[src/rtl/baud_tick_gen.sv]
// rtl/baud_tick_gen.sv - fractional baud-rate oversample tick generator
// Emits oversample, bit-centre and bit-end ticks from an integer+fractional clock divisor.
module baud_tick_gen #(
    parameter int SIZE_BAUD  = 24,
    parameter int SIZE_FRAC  = 4,
    parameter int OVERSAMPLE = 16
) (
    input  logic                          i_clk,
    input  logic                          i_rst,
    input  logic                          i_en,
    input  logic [SIZE_BAUD-1:0]          i_div_int,
    input  logic [SIZE_FRAC-1:0]          i_div_frac,
    input  logic                          i_resync,
    output logic                          o_os_tick,
    output logic                          o_mid_tick,
    output logic                          o_bit_tick,
    output logic [$clog2(OVERSAMPLE)-1:0] o_phase,
    output logic                          o_cfg_err
);

    localparam int PW = $clog2(OVERSAMPLE);

    logic [SIZE_BAUD-1:0] cnt_q, cnt_d;
    logic [SIZE_FRAC-1:0] acc_q, acc_d;
    logic                 ext_q, ext_d;
    logic [PW-1:0]        phase_q, phase_d;
    logic                 os_tick_q, os_tick_d;
    logic                 mid_tick_q, mid_tick_d;
    logic                 bit_tick_q, bit_tick_d;
    logic                 cfg_err_q, cfg_err_d;

    logic                 legal;
    logic [SIZE_BAUD:0]   limit;
    logic                 terminal;
    logic [SIZE_FRAC:0]   frac_sum;

    always_comb begin
        legal    = (i_div_int >= SIZE_BAUD'(2));
        // One bit wider than the divisor so div_int-1+extend never wraps.
        limit    = {1'b0, i_div_int} - {{SIZE_BAUD{1'b0}}, 1'b1} + {{SIZE_BAUD{1'b0}}, ext_q};
        terminal = ({1'b0, cnt_q} >= limit);
        frac_sum = {1'b0, acc_q} + {1'b0, i_div_frac};

        cnt_d      = cnt_q;
        acc_d      = acc_q;
        ext_d      = ext_q;
        phase_d    = phase_q;
        os_tick_d  = 1'b0;
        mid_tick_d = 1'b0;
        bit_tick_d = 1'b0;
        cfg_err_d  = ~legal;

        if (i_resync || !legal) begin
            cnt_d   = '0;
            acc_d   = '0;
            ext_d   = 1'b0;
            phase_d = '0;
        end else if (i_en) begin
            if (terminal) begin
                cnt_d      = '0;
                acc_d      = frac_sum[SIZE_FRAC-1:0];
                ext_d      = frac_sum[SIZE_FRAC];
                phase_d    = (phase_q == PW'(OVERSAMPLE - 1)) ? '0 : phase_q + PW'(1);
                os_tick_d  = 1'b1;
                mid_tick_d = (phase_q == PW'(OVERSAMPLE / 2 - 1));
                bit_tick_d = (phase_q == PW'(OVERSAMPLE - 1));
            end else begin
                cnt_d = cnt_q + SIZE_BAUD'(1);
            end
        end
    end

    always_ff @(posedge i_clk) begin
        if (i_rst) begin
            cnt_q      <= '0;
            acc_q      <= '0;
            ext_q      <= 1'b0;
            phase_q    <= '0;
            os_tick_q  <= 1'b0;
            mid_tick_q <= 1'b0;
            bit_tick_q <= 1'b0;
            cfg_err_q  <= 1'b0;
        end else begin
            cnt_q      <= cnt_d;
            acc_q      <= acc_d;
            ext_q      <= ext_d;
            phase_q    <= phase_d;
            os_tick_q  <= os_tick_d;
            mid_tick_q <= mid_tick_d;
            bit_tick_q <= bit_tick_d;
            cfg_err_q  <= cfg_err_d;
        end
    end

    assign o_os_tick  = os_tick_q;
    assign o_mid_tick = mid_tick_q;
    assign o_bit_tick = bit_tick_q;
    assign o_phase    = phase_q;
    assign o_cfg_err  = cfg_err_q;

endmodule

[config.mk]
export PLATFORM = asap7
export DESIGN_NAME = baud_tick_gen
export DESIGN_NICKNAME = d
export VERILOG_FILES = /design/src/rtl/baud_tick_gen.sv
export SDC_FILE = /design/constraint.sdc
export NUM_CORES = 1
export LEC_CHECK = 0
export BUFFER_PORTS_ARGS = -buffer_cell BUFx3_ASAP7_75t_R
export CORE_MARGIN = 1.2
export CORE_UTILIZATION = 45
export CORNER = BC
export CTS_BUF_LIST = BUFx16f_ASAP7_75t_R
export DETAILED_ROUTE_END_ITERATION = 6
export PLACE_DENSITY_LB_ADDON = 0.12
export SETUP_SLACK_MARGIN = 20.0
export SYNTH_ARGS = -nofsm -noshare
export SYNTH_HDL_FRONTEND = slang
export SYNTH_SLANG_ARGS = --single-unit
[constraint.sdc]
# times in ps, capacitances in fF
create_clock -name i_clk -period 381 [get_ports i_clk]
set_input_delay 38.1 -clock i_clk [delete_from_list [all_inputs] [get_ports i_clk]]
set_output_delay 38.1 -clock i_clk [all_outputs]
set_load 2 [all_outputs]
==> qor.yml, run 1 <==
htreeDepth: 2
num_vias: 3580
numCtsBuffers: 5
yosysTopAreaCellShare_pct: 22.7
crit_path_end_kind: "register"
nNetsFinal: 457
r2r_cells: 13
worstPathCellList: "INVx1 -> BUFx3 -> OR4x1 -> BUFx3 -> OA21x2 -> OA31x2 -> OA211x2 -> AO22x1 -> OA31x2 -> OA211x2 -> AO31x2 -> BUFx6f -> AND2x4"
synthArstFlopShare_pct: 0
core-area_um2: 102
wl_m3_um: 473
hold_violations: 0
synth_area_per_cell_um2: 0.121
r2r-start: "ext_q"
antennaDiodeCount: 0
final-setup-viol-count: 0
synth_ff_type: "DFFHQNx1"
worstHoldStart: "i_rst"
dieArea_um2: 161
die_y_um: 12.7
ir_drop_uv: 3790
final-max-slew-violation-count: 0
drtPass1Iterations: 4
wirelength_um: 945
p_leak_nw: 36.3
maxCapViolations: 0
synth_area_um2: 47.5
yosys_warnings: 1
holdPathStages: 2
nFillCells: 545
worst_pin_slew_ps: 60.8
fmax_mhz: 2870
portBuffers: 39
synth_common_cells: "INVx1 (40), DFFHQNx1 (37), OR3x1 (32)"
clkTransAtPathRegs_ps: 9
tns_ps: 0
grt.total_usage_pct: 7.24
clock_latency_ps: 32
grt_pass1_wl_um: 1570
drc: 0
period_minus_slack_ps: 348
post-route-util_pct: 52.5
syn_inst: 392
slowest_stage: "DFFHQNx2"
tritoncts: "done"
synth_most_common_cell: "INVx1"
post-route-period-util_pct: 91.4
worstSetupPathType: "reg2reg"
syn_to_final_growth_pct: 12.8
gr-total-overflow: 0
worst_hold_path.endpoint: "o_cfg_err"
initial_utilization_pct: 46.6
synth_fp_nets: 427
synth_area_leaders: "DFFHQNx1 (23%), OR3x1 (5.9%), OR4x1 (5.8%), XNOR2x2 (5.4%), AND3x1 (4.6%)"
pin_count: 40
startpoint_type: "register"
skew_ps: 2.35
critPathMaxFanout: 16
first_iter_violations: 137
row_count: 37
dp_hpwl_um: 746
rsz0062_at_grt: "no"
yosysSeqAreaShare_pct: 22.7
place_congestion: 0.534
outcome: "finished clean"
synth_seq_cells: 37
cts_sinks: 37
arrival_ps: 374
cp_data_required_time_ps: 407
power_density_mw_per_mm2: 7910
ys_types: 41
cts-root-buf: "BUFx16f"
clk_path_buf_depth: 2
wl_per_cell_um: 1.90
wl_m4_um: 58
via_per_inst: 7.20
reg2reg_to: "cnt_q[14]"
slowest_delay_ps: 51
grt_max_degree: 17
fp.dieW_um: 12.7
ant_nets: 0
r2r_slack_ps: 33
hold_path.class: "in2reg"
drt-m2-wl_um: 377
grt_pass1_vias: 3386
relSlewSlack_pct: 81.0
drive_above_1_share_pct: 36.2
cts_hold_buf: 0
synth_top_cell_by_area: "DFFHQNx1"
## kinds of logic after synthesis
family                     after synthesis  synth area share, %
buffers and inverters                   66                 8.94
AOI/OAI and AO/OA                       78                 20.1
and+or+nand+nor                        180                 37.6
adders and majority gates                4                 1.57
xor gates and xnor gates                27                 9.15
DFF                                     37                 22.7
## flip-flops by register name, summed over array words and instances (netlist names)
signal / flops
acc_q: 4
o_phase: 4
o_mid_tick: 1
o_bit_tick: 1
o_os_tick: 1
ext_q: 1
cnt_q: 24
o_cfg_err: 1
## power by group
part           switching, W  internal (W)  total [W]
combinational     0.0000306     0.0000303  0.0000610
clock             0.0000680      0.000145   0.000213
sequential       0.00000119      0.000148   0.000150
## layout make-up
cell class	instances	area, um2	area share (%)
clock buffers	6	1.92	3.59
clock inverters	2	0.131	0.245
flip-flops and latches	37	10.8	20.2
repair buffers	49	4.34	8.11
multi-input cells	289	32.4	60.6
well taps	74	2.16	4.03
inverters	40	1.75	3.27
## repair_timing
| action | CTS | global route |
|---|---|---|
| setup buffers | 0 | 0 |
| setup endpoints to repair | 0 | 4 |
| hold endpoints to repair | 0 | 0 |
| gates resized for setup | 0 | 1 |
## through the flow
stage	instances	setup slack [ps]	instance area, um2	total power (W)	hold WS [ps]
3_5_place_dp	489	15.8	51.5	0.000214	44.0
3_3_place_gp	489	18.0	51.5	0.000214	44.9
6_report	497	32.7	53.6	0.000423	14.1
5_1_grt	497	24.5	53.6	0.000433	13.2
4_1_cts	497	28.3	53.5	0.000425	13.2
2_1_floorplan	392	22.6	47.5	0.000198	34.5
## worst max-delay path: cells and delay by family (launching register included)
| family | cells | cell delay [ps] |
|---|---|---|
| compound gates | 7 | 154 |
| buf+inv | 4 | 79 |
| flops | 1 | 51 |
| simple gates | 2 | 48 |
## cell usage in the layout, fill, tap and decap left out, drive strengths merged
cell type,count
AND4,11
FA,3
AO22,2
XNOR2,17
OA211,7
AO21,12
AOI221,1
XOR2,10
DFFHQN,37
OA31,2
NOR2,13
AOI21,1
OR2,19
NAND3,4
AOI22,2
AO31,1
OA33,1
OAI21,15
MAJ,1
OR4,27
AOI211,3
AND3,26
NOR3,3
AO221,2
OAI22,3
BUF,55
AO222,1
OA22,3
INV,42
OR5,11
NAND2,16
OR3,32
AND2,18
AO32,7
OA21,15
## worst max-delay path by stage
stage                       startpoint         end  cells past startpoint
after floorplan           i_div_int[3]    cnt_q[0]                     15
after detailed placement  i_div_int[4]  o_bit_tick                     13
final                            ext_q   cnt_q[14]                     13
after CTS                        ext_q   cnt_q[14]                     13
after global routing             ext_q   cnt_q[14]                     13
after global placement    i_div_int[4]  o_mid_tick                     13
## layer usage
layer	track usage, %	share of wire (%)	vias up
M7	0	0	-
M6	0	0	0
M5	2.19	3.6	0
M4	1.66	6.1	31
M3	14.6	50	159
M2	16.7	40	1927
M1	-	-	1463
Note: power is estimated with default switching activity, not from simulation.
==> run 2: changes to the inputs <==
- clock period: 381 -> 420 ps (I/O delays scaled with it)
==> qor.yml, run 2 (same netlist as run 1, synthesis figures left out) <==
total_power_w: 0.000363
mostFrequentLayoutCell: "BUFx3"
slowest_stage: "OR5x1"
antennaDiodeCount: 0
core-area_um2: 102
slowest_delay_ps: 55
nNetsFinal: 454
htreeDepth: 2
crit_path_end_kind: "register"
period_minus_slack_ps: 357
num_vias: 3526
outcome: "finished clean"
hold_violations: 0
syn_to_final_growth_pct: 11.7
r2r-start: "ext_q"
worstSetupPathType: "reg2reg"
gr-total-overflow: 0
pin_count: 40
worstPathCellList: "INVx1 -> OR5x1 -> OR5x1 -> XNOR2x1 -> OA22x2 -> AND3x4 -> NAND3x1 -> AO221x1 -> AO31x2 -> BUFx6f -> AO32x1"
worst-path-buf-inv: 2
grt.total_usage_pct: 6.94
arrival_ps: 378
drive_above_1_share_pct: 35.5
final-setup-viol-count: 0
initial_utilization_pct: 46.6
final_cells: 494
fp.dieW_um: 12.7
cp_data_required_time_ps: 442
p_leak_nw: 35.6
final-max-slew-violation-count: 0
via_per_inst: 7.14
cts_sinks: 37
tritoncts: "done"
post-route-util_pct: 52.0
hold_path.class: "in2reg"
startpoint_type: "register"
numCtsBuffers: 5
grt_max_degree: 16
cp_common_cell: "OR5x1"
cts_resized: 0
wl_per_cell_um: 1.88
clock_latency_ps: 32
r2r_slack_ps: 63
maxCapViolations: 0
largest_register_ffs: 24
dp.cells: 486
path_depth: 11
cts-root-buf: "BUFx16f"
reg2reg_to: "o_phase[2]"
regMostFlops: "cnt_q"
drtPass1Iterations: 4
wirelength_um: 928
crit_start: "ext_q"
first_iter_violations: 68
post-route-period-util_pct: 84.9
ir_drop_uv: 3990
critPathMaxFanout: 15
ant_nets: 0
final_cell_mix: "BUFx3 (45), INVx1 (40), DFFHQNx1 (37)"
holdWs_ps: 17.4
dp_hpwl_um: 744
row_count: 37
cp_top_family: "simple AND/OR/NAND/NOR gates"
place_congestion: 0.538
cp-endpoint: "o_phase[2]"
drc: 0
dieArea_um2: 161
grt_pass1_vias: 3346
cts_hold_buf: 0
rsz0062_at_grt: "no"
grt_pass1_wl_um: 1530
fmax_mhz: 2800
relSlewSlack_pct: 80.7
post-cts-setup-buffer-count: 0
die_y_um: 12.7
tns_ps: 0
clk_path_buf_depth: 2
clkTransAtPathRegs_ps: 9
portBuffers: 39
skew_ps: 2.02
power_density_mw_per_mm2: 6840
nFillCells: 565
worst_pin_slew_ps: 61.7
r2r_cells: 11
[run 2: cell count changes in the layout (fill, tap and decap cells not counted), sizes merged]
cell,change
BUF,-4
INV,+1
[run 2: layout make-up]
cell class / count / area, um2 / area share, %
Clock buffer: 5 / 1.60 / 3.02
Clock inverter: 3 / 0.219 / 0.412
Inverter: 40 / 1.75 / 3.30
Multi-Input combinational cell: 289 / 32.4 / 61.2
Sequential cell: 37 / 10.8 / 20.3
Tap cell: 74 / 2.16 / 4.07
Timing Repair Buffer: 46 / 4.08 / 7.70
[run 2: power by group]
part	switching [W]	internal, W	total (W)	leakage, nW
logic	0.0000273	0.0000272	0.0000546	27.7
clock network	0.0000608	0.000112	0.000172	1.78
registers	0.00000107	0.000135	0.000136	6.10
[run 2: through the flow]
stage	worst slack, ps	cell area, um2
6_report	63.4	53.0
3_3_place_gp	39.1	51.2
5_1_grt	52.7	53.0
3_5_place_dp	37.4	51.2
4_1_cts	65.9	53.0
2_1_floorplan	54.1	47.5
[run 2: per-layer routing]
metal | wire (um) | track usage [%] | share of wire [%]
M7 | 0 | 0 | 0
M6 | 0 | 0 | 0
M5 | 30 | 1.96 | 3.2
M4 | 44 | 1.20 | 4.7
M3 | 460 | 14.3 | 50
M2 | 393 | 16.1 | 42
[run 2: worst min path at each step]
stage / to / startpoint / cells past startpoint
4_1_cts: o_cfg_err / i_rst / 2
6_report: o_cfg_err / i_rst / 2
5_1_grt: o_cfg_err / i_rst / 2
2_1_floorplan: o_cfg_err / i_rst / 1
3_3_place_gp: o_mid_tick / o_phase[3] / 1
3_5_place_dp: o_mid_tick / o_phase[3] / 1
==> run 3: changes to the inputs <==
- clock period: 420 -> 360 ps (I/O delays scaled with it)
==> qor.yml, run 3 (same netlist as run 1, synthesis figures left out) <==
final-max-slew-violation-count: 0
dp.cells: 496
worst_hold_path.endpoint: "o_cfg_err"
startpoint_type: "register"
regMostFlops: "cnt_q"
multiInputGateArea_um2: 32.4
critPathMaxFanout: 10
wl_m4_um: 55
grt.total_usage_pct: 6.96
gr-total-overflow: 0
wl_m3_um: 455
worstPathCellList: "INVx1 -> OR5x1 -> OR5x1 -> XNOR2x1 -> OA22x2 -> AND3x4 -> NAND3x1 -> AO221x1 -> BUFx3 -> NAND2x1 -> AND4x1"
drt-m2-wl_um: 383
maxCapViolations: 0
outcome: "finished clean"
period_minus_slack_ps: 326
cp_data_required_time_ps: 386
clkTransAtPathRegs_ps: 12
final_cells: 504
syn_to_final_growth_pct: 14.8
drive_above_1_share_pct: 37.0
reg2reg_to: "o_bit_tick"
hold_violations: 0
slowest_delay_ps: 51
holdPathStages: 2
via_per_inst: 7.15
first_iter_violations: 103
skew_ps: 3.67
post-route-period-util_pct: 90.5
worst-path-buf-inv: 2
row_count: 37
num_vias: 3605
grt_pass1_wl_um: 1540
initial_utilization_pct: 46.6
relSlewSlack_pct: 81.1
place_congestion: 0.587
post-cts-setup-buffer-count: 0
p_leak_nw: 37.2
wirelength_um: 922
power_density_mw_per_mm2: 8430
nNetsFinal: 464
antennaDiodeCount: 0
cp_top_family: "simple AND/OR/NAND/NOR gates"
worstHoldStart: "i_rst"
fmax_mhz: 3070
crit_path_end_kind: "register"
grt_pass1_vias: 3423
core-area_um2: 102
final-setup-viol-count: 0
post-route-util_pct: 53.5
tritoncts: "done"
worst_pin_slew_ps: 60.5
cp_common_cell: "OR5x1"
dp_hpwl_um: 745
rsz0062_at_grt: "no"
pin_count: 40
die_y_um: 12.7
fp.dieW_um: 12.7
portBuffers: 39
worstSetupPathType: "reg2reg"
cts-root-buf: "BUFx16f"
clock_latency_ps: 33
r2r_slack_ps: 34
arrival_ps: 352
mostFrequentLayoutCell: "BUFx3"
largest_register_ffs: 24
ir_drop_uv: 3580
hold_path.class: "in2reg"
cts_resized: 0
grt_max_degree: 15
cts_hold_buf: 0
r2r-start: "ext_q"
slowest_stage: "OR5x1"
final_cell_mix: "BUFx3 (54), INVx1 (40), DFFHQNx1 (37)"
nFillCells: 586
ff_latch_area_um2: 10.8
r2r_cells: 11
wl_per_cell_um: 1.83
ant_nets: 0
dieArea_um2: 161
clk_path_buf_depth: 2
drc: 0
cts_sinks: 37
htreeDepth: 2
numCtsBuffers: 5
drtPass1Iterations: 4
run 3: how the worst max path moves through the flow:
stage,start,endpoint,depth (start not counted)
3_5_place_dp,i_div_int[5],o_bit_tick,12
2_1_floorplan,i_div_int[3],cnt_q[0],15
6_report,ext_q,o_bit_tick,11
3_3_place_gp,i_div_int[5],ext_q,13
5_1_grt,ext_q,o_bit_tick,11
4_1_cts,ext_q,o_bit_tick,11
run 3: metal layers:
| metal | share of wire (%) | vias to the layer above | global-route usage, % |
|---|---|---|---|
| M3 | 49 | 149 | 14.3 |
| M7 | 0 | - | 0 |
| M1 | - | 1477 | - |
| M5 | 2.9 | 0 | 1.66 |
| M6 | 0 | 0 | 0 |
| M4 | 6.0 | 29 | 1.59 |
| M2 | 42 | 1950 | 16.1 |
run 3: area by class of cell:
class                      instances  area share, %
multi-input combinational        289           59.5
sequential                        37           19.8
clock inverter                     2          0.776
tap                               74           3.96
clock buffer                       6           3.53
inverter                          40           3.21
timing repair buffer              56           9.20
run 3: where the power goes:
part / internal, W / switching (W)
clock: 0.000156 / 0.0000790
combinational: 0.0000339 / 0.0000332
sequential: 0.000156 / 0.000000566
total: 0.000346 / 0.000113
run 3: metrics by stage:
step           setup WS, ps  TNS [ps]  total power (W)  hold WS [ps]  cell area [um2]
2_1_floorplan          16.1         0         0.000210          32.4             47.6
3_3_place_gp           1.18         0         0.000228          44.4             52.2
3_5_place_dp          -1.32     -2.13         0.000229          43.6             52.2
4_1_cts                35.3         0         0.000461          10.1             54.5
5_1_grt                23.4         0         0.000468          10.4             54.5
6_report               34.2         0         0.000459          10.5             54.5
